<file path="src/rtl/bbox_cmpalu.sv">
// Bitmap extent analyser: accumulates one row per handshake and reports the empty
// margins on all four sides of the glyph plus 2x horizontal/vertical scale feasibility.
module bbox_cmpalu #(
    parameter  int COLS    = 24,
    parameter  int ROWS    = 64,
    parameter  int HTHRESH = COLS / 2,
    parameter  int VTHRESH = ROWS / 2,
    localparam int CW      = $clog2(COLS + 1),
    localparam int RW      = $clog2(ROWS + 1)
) (
    input  logic            clk,
    input  logic            rst_n,
    input  logic            start,
    input  logic            row_valid,
    input  logic [COLS-1:0] row_data,
    input  logic            row_last,
    output logic            row_ready,
    input  logic            res_ack,
    output logic            res_valid,
    output logic [CW-1:0]   lshift,
    output logic [CW-1:0]   rshift,
    output logic [RW-1:0]   ushift,
    output logic [RW-1:0]   dshift,
    output logic            hscale,
    output logic            vscale,
    output logic            empty,
    output logic            len_err
);

    typedef enum logic [1:0] {IDLE, SCAN, CALC, DONE} state_t;

    state_t          state, state_nxt;
    logic [COLS-1:0] colmask;
    logic [RW-1:0]   row_cnt;
    logic [RW-1:0]   first_row;
    logic [RW-1:0]   last_row;
    logic            found;
    logic            accept;
    logic            frame_end;
    logic [CW-1:0]   lo_idx, hi_idx;
    logic [CW-1:0]   lsh_n, rsh_n;
    logic [RW-1:0]   dsh_n;
    logic [CW:0]     hsum;
    logic [RW:0]     vsum;

    assign row_ready = (state == SCAN);
    assign res_valid = (state == DONE);

    // A row arriving together with start belongs to no frame and is dropped.
    assign accept    = row_valid && row_ready && !start;
    assign frame_end = accept && (row_last || row_cnt == RW'(ROWS - 1));

    // NOTE: every variable written here gets a default first so no latch is inferred.
    always_comb begin
        state_nxt = state;
        unique case (state)
            IDLE: state_nxt = IDLE;
            SCAN: if (frame_end) state_nxt = CALC;
            CALC: state_nxt = DONE;
            DONE: if (res_ack) state_nxt = IDLE;
            default: state_nxt = IDLE;
        endcase
        if (start) state_nxt = SCAN;
    end

    // NOTE: sequential state uses non-blocking assignments so all registers update together.
    always_ff @(posedge clk or negedge rst_n) begin
        if (!rst_n) state <= IDLE;
        else        state <= state_nxt;
    end

    // Lowest and highest set columns of the accumulated mask.
    always_comb begin
        lo_idx = '0;
        hi_idx = '0;
        for (int c = COLS - 1; c >= 0; c--)
            if (colmask[c]) lo_idx = CW'(c);
        for (int c = 0; c < COLS; c++)
            if (colmask[c]) hi_idx = CW'(c);
    end

    assign lsh_n = lo_idx;
    assign rsh_n = CW'(COLS - 1) - hi_idx;
    assign dsh_n = RW'(ROWS - 1) - last_row;
    assign hsum  = {1'b0, lsh_n} + {1'b0, rsh_n};
    assign vsum  = {1'b0, first_row} + {1'b0, dsh_n};

    always_ff @(posedge clk or negedge rst_n) begin
        if (!rst_n) begin
            colmask   <= '0;
            row_cnt   <= '0;
            first_row <= '0;
            last_row  <= '0;
            found     <= 1'b0;
            lshift    <= '0;
            rshift    <= '0;
            ushift    <= '0;
            dshift    <= '0;
            hscale    <= 1'b0;
            vscale    <= 1'b0;
            empty     <= 1'b0;
            len_err   <= 1'b0;
        end else if (start) begin
            colmask   <= '0;
            row_cnt   <= '0;
            first_row <= '0;
            last_row  <= '0;
            found     <= 1'b0;
            lshift    <= '0;
            rshift    <= '0;
            ushift    <= '0;
            dshift    <= '0;
            hscale    <= 1'b0;
            vscale    <= 1'b0;
            empty     <= 1'b0;
            len_err   <= 1'b0;
        end else begin
            if (accept) begin
                colmask <= colmask | row_data;
                row_cnt <= row_cnt + 1'b1;
                if (row_data != '0) begin
                    if (!found) first_row <= row_cnt;
                    found    <= 1'b1;
                    last_row <= row_cnt;
                end
            end
            if (state == CALC) begin
                // Rows never received in a short frame count toward the bottom margin.
                len_err <= (row_cnt < RW'(ROWS));
                empty   <= !found;
                if (found) begin
                    lshift <= lsh_n;
                    rshift <= rsh_n;
                    ushift <= first_row;
                    dshift <= dsh_n;
                    hscale <= (hsum >= (CW+1)'(HTHRESH));
                    vscale <= (vsum >= (RW+1)'(VTHRESH));
                end else begin
                    lshift <= '0;
                    rshift <= '0;
                    ushift <= '0;
                    dshift <= '0;
                    hscale <= 1'b0;
                    vscale <= 1'b0;
                end
            end
        end
    end

endmodule

</file>
<file path="config.mk">
export PLATFORM = asap7
export DESIGN_NAME = bbox_cmpalu
export DESIGN_NICKNAME = d
export VERILOG_FILES = /design/src/rtl/bbox_cmpalu.sv
export SDC_FILE = /design/constraint.sdc
export NUM_CORES = 1
export LEC_CHECK = 0
export ABC_AREA = 1
export BUFFER_PORTS_ARGS = -buffer_cell BUFx2_ASAP7_75t_R
export CAP_MARGIN = 20
export CORE_UTILIZATION = 62
export CORNER = TC
export CTS_CLUSTER_SIZE = 40
export DETAILED_ROUTE_END_ITERATION = 10
export PLACE_DENSITY = 0.86
export SLEW_MARGIN = 20
export SYNTH_ARGS = -nofsm -noshare
export SYNTH_HDL_FRONTEND = slang
export SYNTH_SLANG_ARGS = --single-unit
</file>
<file path="constraint.sdc">
# times in ps, capacitances in fF
create_clock -name clk -period 655 [get_ports clk]
set_clock_uncertainty 15 [all_clocks]
set_input_delay 98.25 -clock clk [delete_from_list [all_inputs] [get_ports clk]]
set_output_delay 98.25 -clock clk [all_outputs]
set_load 1 [all_outputs]
</file>
==> flow_summary_export.csv, run 1 <==
group,metric,value,unit
cts,cts_tree,"built",
synth,netlist-cell-type-count,29,
global_route,first_global_vias,3733,
worst_setup_path,crit_path_max_fanout,40,
drt,drt-wirelength-per-cell,1.70,um
cts,holdBufCountCts,0,
drt,first_pass_iters,4,
run,max_cap_violations,0,
drt,final_antenna_violating_net_count,0,
min_path,min_path_cells,2,
drt,drt_iter0_drc,88,
timing,hold_viol,0,
synth,synthesis.instances,394,
cts,cts_buffer_depth,2,
timing,maxClockFrequency,2870,MHz
timing,setup_viol_count_final,0,
final_layout,multi_input_comb_area,22.5,um^2
floorplan,initial_core_util,0.631,
global_route,gr-usage-m3,0.190,
final_layout,post_route_cells_drive_above_1_share,0.217,
timing,period_share,0.532,
timing,final.min_clock_period,349,ps
global_route,maximum_number_of_pins_on_one_net_before_global_route_repair,41,
cts,cts_resized,0,
cts,clk_transition_reported_paths,39,ps
cts,worstSkewPairLatency,66,ps
global_route,grt_util_all_layers,0.0969,
drt,vias,4017,
global_route,global_route.usage.m2,0.229,
timing,final.setup.tns,0,ps
power,power_density,4430,nW/um^2
floorplan,core-area,89.8,um^2
synth,ys.warnings.count,1,
floorplan,die_width,11.6,um
power,vdd.ir_drop.worst,1.46,mV
floorplan,die_y,11.6,um
worst_setup_path,ff2ff_path_depth,12,
cts,clock_sink_count,76,
synth,yosysSeqAreaShare,0.509,
timing,tightest_slew,236,ps
global_route,grt_first_pass_wirelength,1700,um
floorplan,fp-row-count,35,
cts,postCtsSetupRepairBufs,0,
floorplan,design.die.area,134,um^2
drt,finalWirelength,1030,um
synth,netlist_area,56.6,um^2
cts,cts-buffers-inserted,9,
placed_design,hpwl,798,um
synth,synth.area.top_cells,"DFFASRHQNx1 (51%), AO22x1 (11%), INVx1 (7.3%)",
final_layout,flow.area_growth_from_synthesis,18.2,%
worst_setup_path,timing.critical_path.from_type,"input pin",
timing,setup_repair_after_global_routing_missed_its_margin,"false",
synth,synth_area_per_cell,0.144,um^2
cts,clock_tree.htree_level_count,3,
global_route,grt_use_m4,0.0348,
power,cellLeakagePower,41.8,nW
min_path,min_path_type,"in2reg",
cts,root_buf_cell,"BUFx2",
power,overall_power_of_the_completed_layout,0.297,mW
drt,post-route-drc-count,0,
final_layout,num-fill-cells,468,
timing,drv_slew,0,
floorplan,floorplan.io_pins,60,
drt,via_per_inst,6.64,
worst_setup_path,criticalPathCategory,"in2reg",
synth,postSynthRegisterBits,76,
final_layout,nets,560,
status,run_status,"finished, final reports clean",
synth,yosys.area.top_type_share,0.509,
final_layout,layout.area.seq,28.8,um^2
placed_design,gp_routability_congestion,0.552,
worst_setup_path,worstPathRequired,682,ps
global_route,top_usage_layer,"M2",
timing,relSlewSlack,0.263,
worst_setup_path,cp-end-kind,"flop",
worst_setup_path,worstPathArrival,375,ps
synth,yosysTopAreaCell,"DFFASRHQNx1",
placed_design,placement.io_buffers,59,
global_route,global_route_congestion_overflow_total,0,
final_layout,insertedDiodeCount,0,
==> final timing paths <==
check,start,end,slack (ps)
worst max-delay path,start,colmask[0],306
worst min-delay path,row_data[10],colmask[10],31
worst max register to register,colmask[16],hscale,310
worst min register to register,row_cnt[2],row_cnt[2],41
max in group asynchronous,rst_n,colmask[3],459
min in group asynchronous,rst_n,lshift[4],39
==> area by class of cell <==
class / count / area share
Sequential cell: 76 / 0.430
Multi-Input combinational cell: 206 / 0.336
Inverter: 101 / 0.0679
Timing Repair Buffer: 60 / 0.0655
Tie cell: 76 / 0.0497
Tap cell: 70 / 0.0305
Clock buffer: 11 / 0.0135
Clock inverter: 5 / 0.00653
==> report_power, final <==
group	leakage, nW	internal, mW	switching [mW]	total [mW]
sequential	11.1	0.0986	0.0103	0.109
clock	1.43	0.0242	0.0498	0.0740
combinational	29.3	0.0503	0.0634	0.114
total	41.8	0.173	0.123	0.297
==> state kept, by name (all words and copies together) (netlist names) <==
signal / cells
ushift: 7
len_err: 1
lshift: 5
last_row: 7
dshift: 7
vscale: 1
hscale: 1
empty: 1
state: 2
first_row: 7
colmask: 24
found: 1
rshift: 5
row_cnt: 7
==> synthesized netlist by cell type, drive strengths merged <==
library cell and count:
AO22 49, BUF 10, OR2 1, AO32 6, DFFASRHQN 76, OA211 1, NOR2 10, INV 101
AOI22 2, TIEHI 1, AO221 3, OAI21 12, AOI21 14, OAI22 3, OR4 6, OR5 2
OA21 6, AND2 20, AO21 33, NAND2 16, AND3 20, NAND3 1, AND4 1
==> kinds of logic after synthesis <==
group,share of synthesized area
AO/OA/AOI/OAI,0.264
other,0.000772
AND/OR/NAND/NOR,0.133
flip-flops,0.509
buffers and inverters,0.0932
==> worst max-delay path, stage by stage <==
cell	delay [ps]
BUFx2	24
INVx1	108
AND3x1	103
AO22x1	39
==> layout by cell type (no fill, tap or decap) <==
cell type	n
INVx3	4
AO21x1	33
AND2x2	16
NAND2x1	15
BUFx3	1
TIEHIx1	76
OR2x2	1
AOI22x1	2
NAND2x2	1
AO32x1	6
DFFASRHQNx1	76
AND4x1	1
AO221x1	3
OA21x2	6
BUFx2	69
NOR2x1	7
OR5x1	2
NAND3x1	1
OAI21x1	12
AO22x1	49
AOI21x1	14
INVx1	94
OR4x1	6
OA211x2	1
AND3x4	1
INVx2	5
BUFx8	1
NOR2x2	3
AND3x1	19
INVx4	2
AND2x4	4
INVx6	1
OAI22x1	3
==> layer usage <==
| layer | share of wire | routed length (um) |
|---|---|---|
| M7 | 0 | 0 |
| M6 | 0 | 0 |
| M5 | 0.027 | 28 |
| M4 | 0.17 | 171 |
| M3 | 0.48 | 491 |
| M2 | 0.33 | 340 |
==> through the flow <==
| stage | utilization | setup slack (ps) | instance area [um^2] | hold slack, ps | std cells |
|---|---|---|---|---|---|
| after CTS | 0.745 | 310 | 67.0 | 29.2 | 605 |
| after global placement | 0.731 | 249 | 65.6 | 42.8 | 589 |
| after global routing | 0.745 | 296 | 67.0 | 26.1 | 605 |
| after floorplan | - | 327 | 59.9 | 41.0 | 469 |
| final | 0.745 | 306 | 67.0 | 31.2 | 605 |
| after detailed placement | 0.731 | 238 | 65.6 | 43.7 | 589 |
(Power assumes the default switching activity.)
==> inputs of run 2 (changes only) <==
--- a/config.mk
+++ b/config.mk
@@ -8,11 +8,11 @@
 export ABC_AREA = 1
 export BUFFER_PORTS_ARGS = -buffer_cell BUFx2_ASAP7_75t_R
 export CAP_MARGIN = 20
-export CORE_UTILIZATION = 62
+export CORE_UTILIZATION = 58
 export CORNER = TC
 export CTS_CLUSTER_SIZE = 40
 export DETAILED_ROUTE_END_ITERATION = 10
-export PLACE_DENSITY = 0.86
+export PLACE_DENSITY = 0.82
 export SLEW_MARGIN = 20
 export SYNTH_ARGS = -nofsm -noshare
 export SYNTH_HDL_FRONTEND = slang
==> constraint.sdc (replaced) <==
# times in ps, capacitances in fF
create_clock -name clk -period 341 [get_ports clk]
set_clock_uncertainty 15 [all_clocks]
set_input_delay 51.15 -clock clk [delete_from_list [all_inputs] [get_ports clk]]
set_output_delay 51.15 -clock clk [all_outputs]
set_load 1 [all_outputs]
==> flow_summary_export.csv, run 2 (synthesized netlist as in run 1, its figures left out) <==
group,metric,value,unit
worst_setup_path,cp.depth,13,
worst_setup_path,crit_path_max_fanout,3,
timing,setup_viol_count_final,0,
worst_setup_path,critical-path-top-delay-family,"compound AO/OA/AOI/OAI gates",
floorplan,design.die.area,141,um^2
status,violations,"hold timing",
cts,root_buf_cell,"BUFx2",
cts,clock_tree.htree_level_count,3,
global_route,maximum_number_of_pins_on_one_net_before_global_route_repair,58,
final_layout,post_route_cells_drive_above_1_share,0.310,
global_route,grt_util_all_layers,0.101,
timing,drv_slew,0,
worst_setup_path,worstPathArrival,359,ps
floorplan,initial_core_util,0.593,
worst_setup_path,timing.critical_path.from_type,"flop",
drt,vias,4387,
final_layout,insertedDiodeCount,0,
power,vdd.ir_drop.worst,3.06,mV
drt,final_antenna_violating_net_count,0,
timing,hold_viol,7,
timing,setup_repair_after_global_routing_missed_its_margin,"false",
drt,drt_iter0_drc,112,
worst_setup_path,crit_chain,"NAND2x1 -> NOR2x2 -> INVx2 -> AO21x1 -> AO21x1 -> AND2x2 -> INVx2 -> AND2x4 -> INVx2 -> OA21x2 -> AOI21x1 -> AOI21x1 -> OAI21x1",
cts,worstSkewPairLatency,69,ps
final_layout,most-common-layout-cells,"BUFx2 (121), INVx1 (94), DFFASRHQNx1 (76), TIEHIx1 (76), AO22x1 (49)",
placed_design,placement.io_buffers,59,
worst_setup_path,crit_path_max_incr_delay,76,ps
final_layout,largest_reg_flops,24,
final_layout,multi_input_comb_area,22.5,um^2
floorplan,core-area,95.5,um^2
drt,post-route-drc-count,0,
placed_design,hpwl,794,um
placed_design,gp_routability_congestion,0.549,
global_route,global_route_congestion_overflow_total,0,
timing,maxClockFrequency,3050,MHz
drt,routedLengthm2,376,um
worst_setup_path,regToRegSetupSlack,13,ps
cts,cts_tree,"built",
final_layout,nets,632,
worst_setup_path,worst_r2r_startpoint,"colmask[15]",
final_layout,layout.area.seq,28.8,um^2
final_layout,most_flop_heavy_register,"colmask",
cts,cts-buffers-inserted,9,
worst_setup_path,criticalPathCategory,"reg2reg",
cts,clk_transition_reported_paths,48,ps
drt,first_pass_iters,3,
timing,relSlewSlack,0.560,
worst_setup_path,critical_path.endpoint,"hscale",
global_route,first_global_vias,4018,
power,overall_power_of_the_completed_layout,0.599,mW
worst_setup_path,worstPathRequired,372,ps
worst_setup_path,crit_buf_inv,3,
floorplan,die_width,11.9,um
timing,final.setup.tns,0,ps
power,power_density,8190,nW/um^2
cts,clock_sink_count,76,
worst_setup_path,worst_setup_path_start,"colmask[15]",
timing,period_share,0.963,
drt,wl_m4,164,um
final_layout,layout.cells.most_common,"BUFx2",
status,run_status,"finished, violations left",
worst_setup_path,cp-end-kind,"flop",
final_layout,num-fill-cells,448,
power,cellLeakagePower,48.6,nW
drt,drt-wirelength-per-cell,1.67,um
timing,tightest_slew,141,ps
worst_setup_path,critPathSlowestCell,"DFFASRHQNx1",
drt,finalWirelength,1130,um
worst_setup_path,ff2ff_path_depth,13,
timing,final.min_clock_period,328,ps
drt,m3RoutedLength,555,um
worst_setup_path,capture_point_of_the_worst_reg_to_reg_path,"hscale",
floorplan,fp-row-count,36,
floorplan,floorplan.io_pins,60,
cts,cts_buffer_depth,2,
min_path,min_path_type,"in2async",
final_layout,flow.area_growth_from_synthesis,29.1,%
floorplan,die_y,11.9,um
global_route,grt_first_pass_wirelength,1840,um
run,max_cap_violations,0,
worst_setup_path,critPathMostFrequentCell,"INVx2",
timing,whs,-1.07,ps
drt,via_per_inst,6.46,
[run 2: repair_timing]
item | in CTS | in global routing
gates resized for setup | 0 | 0
setup buffers | 0 | 6
hold endpoints to repair | 45 | 6
endpoints found under the setup margin | 0 | 3
hold buffers | 47 | 6
[run 2: through the flow]
step / std cells / setup WS, ps / cell area, um^2 / util / hold WS [ps]
after CTS: 667 / 7.94 / 72.1 / 0.755 / 0.108
after global routing: 679 / 0.882 / 73.1 / 0.765 / 1.05
after detailed placement: 604 / 15.9 / 66.9 / 0.701 / 43.7
after global placement: 604 / 21.2 / 66.9 / 0.701 / 42.6
final: 679 / 12.7 / 73.1 / 0.765 / -1.07
after floorplan: 469 / 13.5 / 59.9 / - / 15.0
[run 2: report_power, final]
part	switching, mW	total (mW)	leakage (nW)	internal (mW)
Clock	0.108	0.148	1.50	0.0398
Combinational	0.132	0.246	36.0	0.114
Sequential	0.0161	0.205	11.1	0.189
[run 2: worst min path at each step]
stage / startpoint / depth (start not counted) / to / slack (ps)
after global routing: rst_n / 3 / rshift[2] / 1
after CTS: row_data[17] / 3 / colmask[17] / 0.1
after global placement: row_cnt[2] / 1 / row_cnt[2] / 43
after detailed placement: row_cnt[2] / 1 / row_cnt[2] / 44
final: rst_n / 3 / dshift[2] / -1
after floorplan: rst_n / 0 / colmask[0] / 15
[run 2: tightest hold or removal path, cell delays in order]
cell	delay, ps
BUFx2	13
BUFx2	18
BUFx6f	40
[run 2: layout make-up]
class / instances / area share
sequential: 76 / 0.394
multi-input combinational: 206 / 0.308
timing repair buffer: 132 / 0.137
inverter: 101 / 0.0622
tie: 76 / 0.0455
tap: 72 / 0.0287
clock inverter: 7 / 0.0156
clock buffer: 9 / 0.00897
[run 2: routing by layer]
layer  part of all wire  vias up  track usage
M2                 0.33     2360        0.236
M7                    0        -            0
M3                 0.49      330        0.202
M1                    -     1656            -
M4                 0.14       41       0.0356
M5                0.032        0       0.0261
M6                    0        0            0
==> inputs of run 3 (changes only) <==
==> constraint.sdc (replaced) <==
# times in ps, capacitances in fF
create_clock -name clk -period 330 [get_ports clk]
set_clock_uncertainty 15 [all_clocks]
set_input_delay 49.5 -clock clk [delete_from_list [all_inputs] [get_ports clk]]
set_output_delay 49.5 -clock clk [all_outputs]
set_load 1 [all_outputs]
==> flow_summary_export.csv, run 3 (synthesized netlist as in run 1, its figures left out) <==
group,metric,value,unit
status,run_status,"finished, final reports clean",
floorplan,initial_core_util,0.593,
cts,cts_buffer_depth,2,
run,max_cap_violations,0,
cts,cts_tree,"built",
final_layout,layout.area.seq,28.8,um^2
cts,cts-buffers-inserted,9,
placed_design,hpwl,827,um
timing,relSlewSlack,0.568,
placed_design,placement.io_buffers,59,
final_layout,largest_reg_flops,24,
worst_setup_path,critical-path-top-delay-family,"compound AO/OA/AOI/OAI gates",
global_route,global_route_congestion_overflow_total,0,
final_layout,nets,642,
floorplan,die_width,11.9,um
worst_setup_path,crit_path_max_fanout,3,
floorplan,die_y,11.9,um
cts,clock_sink_count,76,
final_layout,post_route_cells_drive_above_1_share,0.323,
drt,drt_iter0_drc,95,
floorplan,design.die.area,141,um^2
final_layout,design_area,73.9,um^2
global_route,grt_util_all_layers,0.103,
placed_design,gp_routability_congestion,0.541,
placed_design,placedInstanceArea,67.4,um^2
global_route,maximum_number_of_pins_on_one_net_before_global_route_repair,57,
cts,clk_transition_reported_paths,45,ps
final_layout,insertedDiodeCount,0,
final_layout,num-fill-cells,465,
min_path,min_path_cells,4,
drt,drt-wirelength-per-cell,1.64,um
worst_setup_path,critPathMostFrequentCell,"AO21x1",
worst_setup_path,worst_r2r_startpoint,"colmask[23]",
timing,final.min_clock_period,322,ps
final_layout,final-instance-count-excl-fill,689,
worst_setup_path,crit_path_max_incr_delay,82,ps
global_route,first_global_vias,3979,
final_layout,layout.cells.most_common,"BUFx2",
worst_setup_path,crit_buf_inv,0,
timing,maxClockFrequency,3100,MHz
power,power_density,8460,nW/um^2
worst_setup_path,crit_chain,"NAND2x2 -> AO21x1 -> AO21x1 -> AO21x1 -> AO21x1 -> AO21x1 -> NAND2x1 -> OR2x2 -> OAI21x1 -> AOI21x1 -> OAI21x1",
power,vdd.ir_drop.worst,3.81,mV
worst_setup_path,ff2ff_path_depth,11,
placed_design,place_inst,610,
cts,clock_tree.htree_level_count,3,
timing,tightest_slew,138,ps
drt,post-route-drc-count,0,
drt,first_pass_iters,3,
drt,via_per_inst,6.24,
drt,finalWirelength,1130,um
worst_setup_path,capture_point_of_the_worst_reg_to_reg_path,"hscale",
timing,setup_viol_count_final,0,
final_layout,most-common-layout-cells,"BUFx2 (123), INVx1 (93), DFFASRHQNx1 (76), TIEHIx1 (76), AO22x1 (49)",
floorplan,floorplan.io_pins,60,
timing,setup_repair_after_global_routing_missed_its_margin,"true",
min_path,min_path_type,"in2reg",
timing,hold_viol,0,
worst_setup_path,critPathSlowestCell,"DFFASRHQNx1",
final_layout,multi_input_comb_area,22.5,um^2
final_layout,most_flop_heavy_register,"colmask",
timing,period_share,0.976,
worst_setup_path,timing.critical_path.from_type,"flop",
worst_setup_path,worstPathArrival,353,ps
final_layout,flow.area_growth_from_synthesis,30.5,%
power,cellLeakagePower,49.8,nW
worst_setup_path,cp-end-kind,"flop",
worst_setup_path,criticalPathCategory,"reg2reg",
drt,final_antenna_violating_net_count,0,
cts,root_buf_cell,"BUFx2",
cts,worstSkewPairLatency,68,ps
worst_setup_path,worstPathRequired,361,ps
floorplan,core-area,95.5,um^2
worst_setup_path,regToRegSetupSlack,8,ps
power,overall_power_of_the_completed_layout,0.625,mW
min_path,worstHoldStart,"start",
floorplan,fp-row-count,36,
timing,drv_slew,0,
drt,vias,4302,
global_route,grt_first_pass_wirelength,1850,um
min_path,hold_crit_endpoint,"row_cnt[2]",
-- run 3: cell types whose count changed in the layout (fill, tap and decap cells not counted), sizes merged --
cell  before  now
BUF      141  151
-- run 3: worst min-delay path, delay by kind of cell --
kind	cells	cell delay (ps)
compound gates	2	28
buf+inv	2	37
-- run 3: layer usage --
metal | routed length, um | vias to the layer above | global-route usage
M1 | - | 1676 | -
M2 | 398 | 2312 | 0.240
M3 | 557 | 284 | 0.208
M4 | 141 | 30 | 0.0295
M5 | 30 | 0 | 0.0282
M6 | 0 | 0 | 0
M7 | 0 | - | 0
-- run 3: area by class of cell --
type | count | area share
clock buffers | 9 | 0.00888
well taps | 72 | 0.0284
inverters | 101 | 0.0617
tie cells | 76 | 0.0450
clock inverters | 7 | 0.0154
repair buffers | 142 | 0.146
multi-input cells | 206 | 0.304
flip-flops and latches | 76 | 0.390
-- run 3: where the power goes --
part / leakage, nW / internal, mW / switching [mW]
clock network: 1.50 / 0.0411 / 0.111
logic: 37.2 / 0.123 / 0.138
registers: 11.1 / 0.195 / 0.0159
total: 49.8 / 0.360 / 0.265
-- run 3: how the worst max path moves through the flow --
stage,slack [ps],cells past startpoint,endpoint,from
6_report,8,11,hscale,colmask[23]
5_1_grt,-0.5,11,hscale,colmask[23]
3_3_place_gp,16,11,hscale,colmask[19]
2_1_floorplan,2,12,hscale,colmask[16]
3_5_place_dp,9,10,hscale,colmask[1]
4_1_cts,2,10,hscale,colmask[1]
-- run 3: timing repair --
| item | CTS | global route |
|---|---|---|
| setup buffers | 0 | 8 |
| gates resized for setup | 0 | 1 |
| setup endpoints to repair | 0 | 4 |
| hold endpoints to repair | 47 | 4 |
| hold buffers | 54 | 1 |
-- run 3: metrics by stage --
stage	setup TNS (ps)	utilization	setup WS [ps]	hold slack [ps]
final	0	0.774	7.85	10.1
after global routing	-0.548	0.774	-0.548	6.48
after CTS	0	0.765	2.06	1.29
after detailed placement	0	0.705	8.86	43.9
after global placement	0	0.705	16.0	42.4
after floorplan	0	-	2.48	13.3
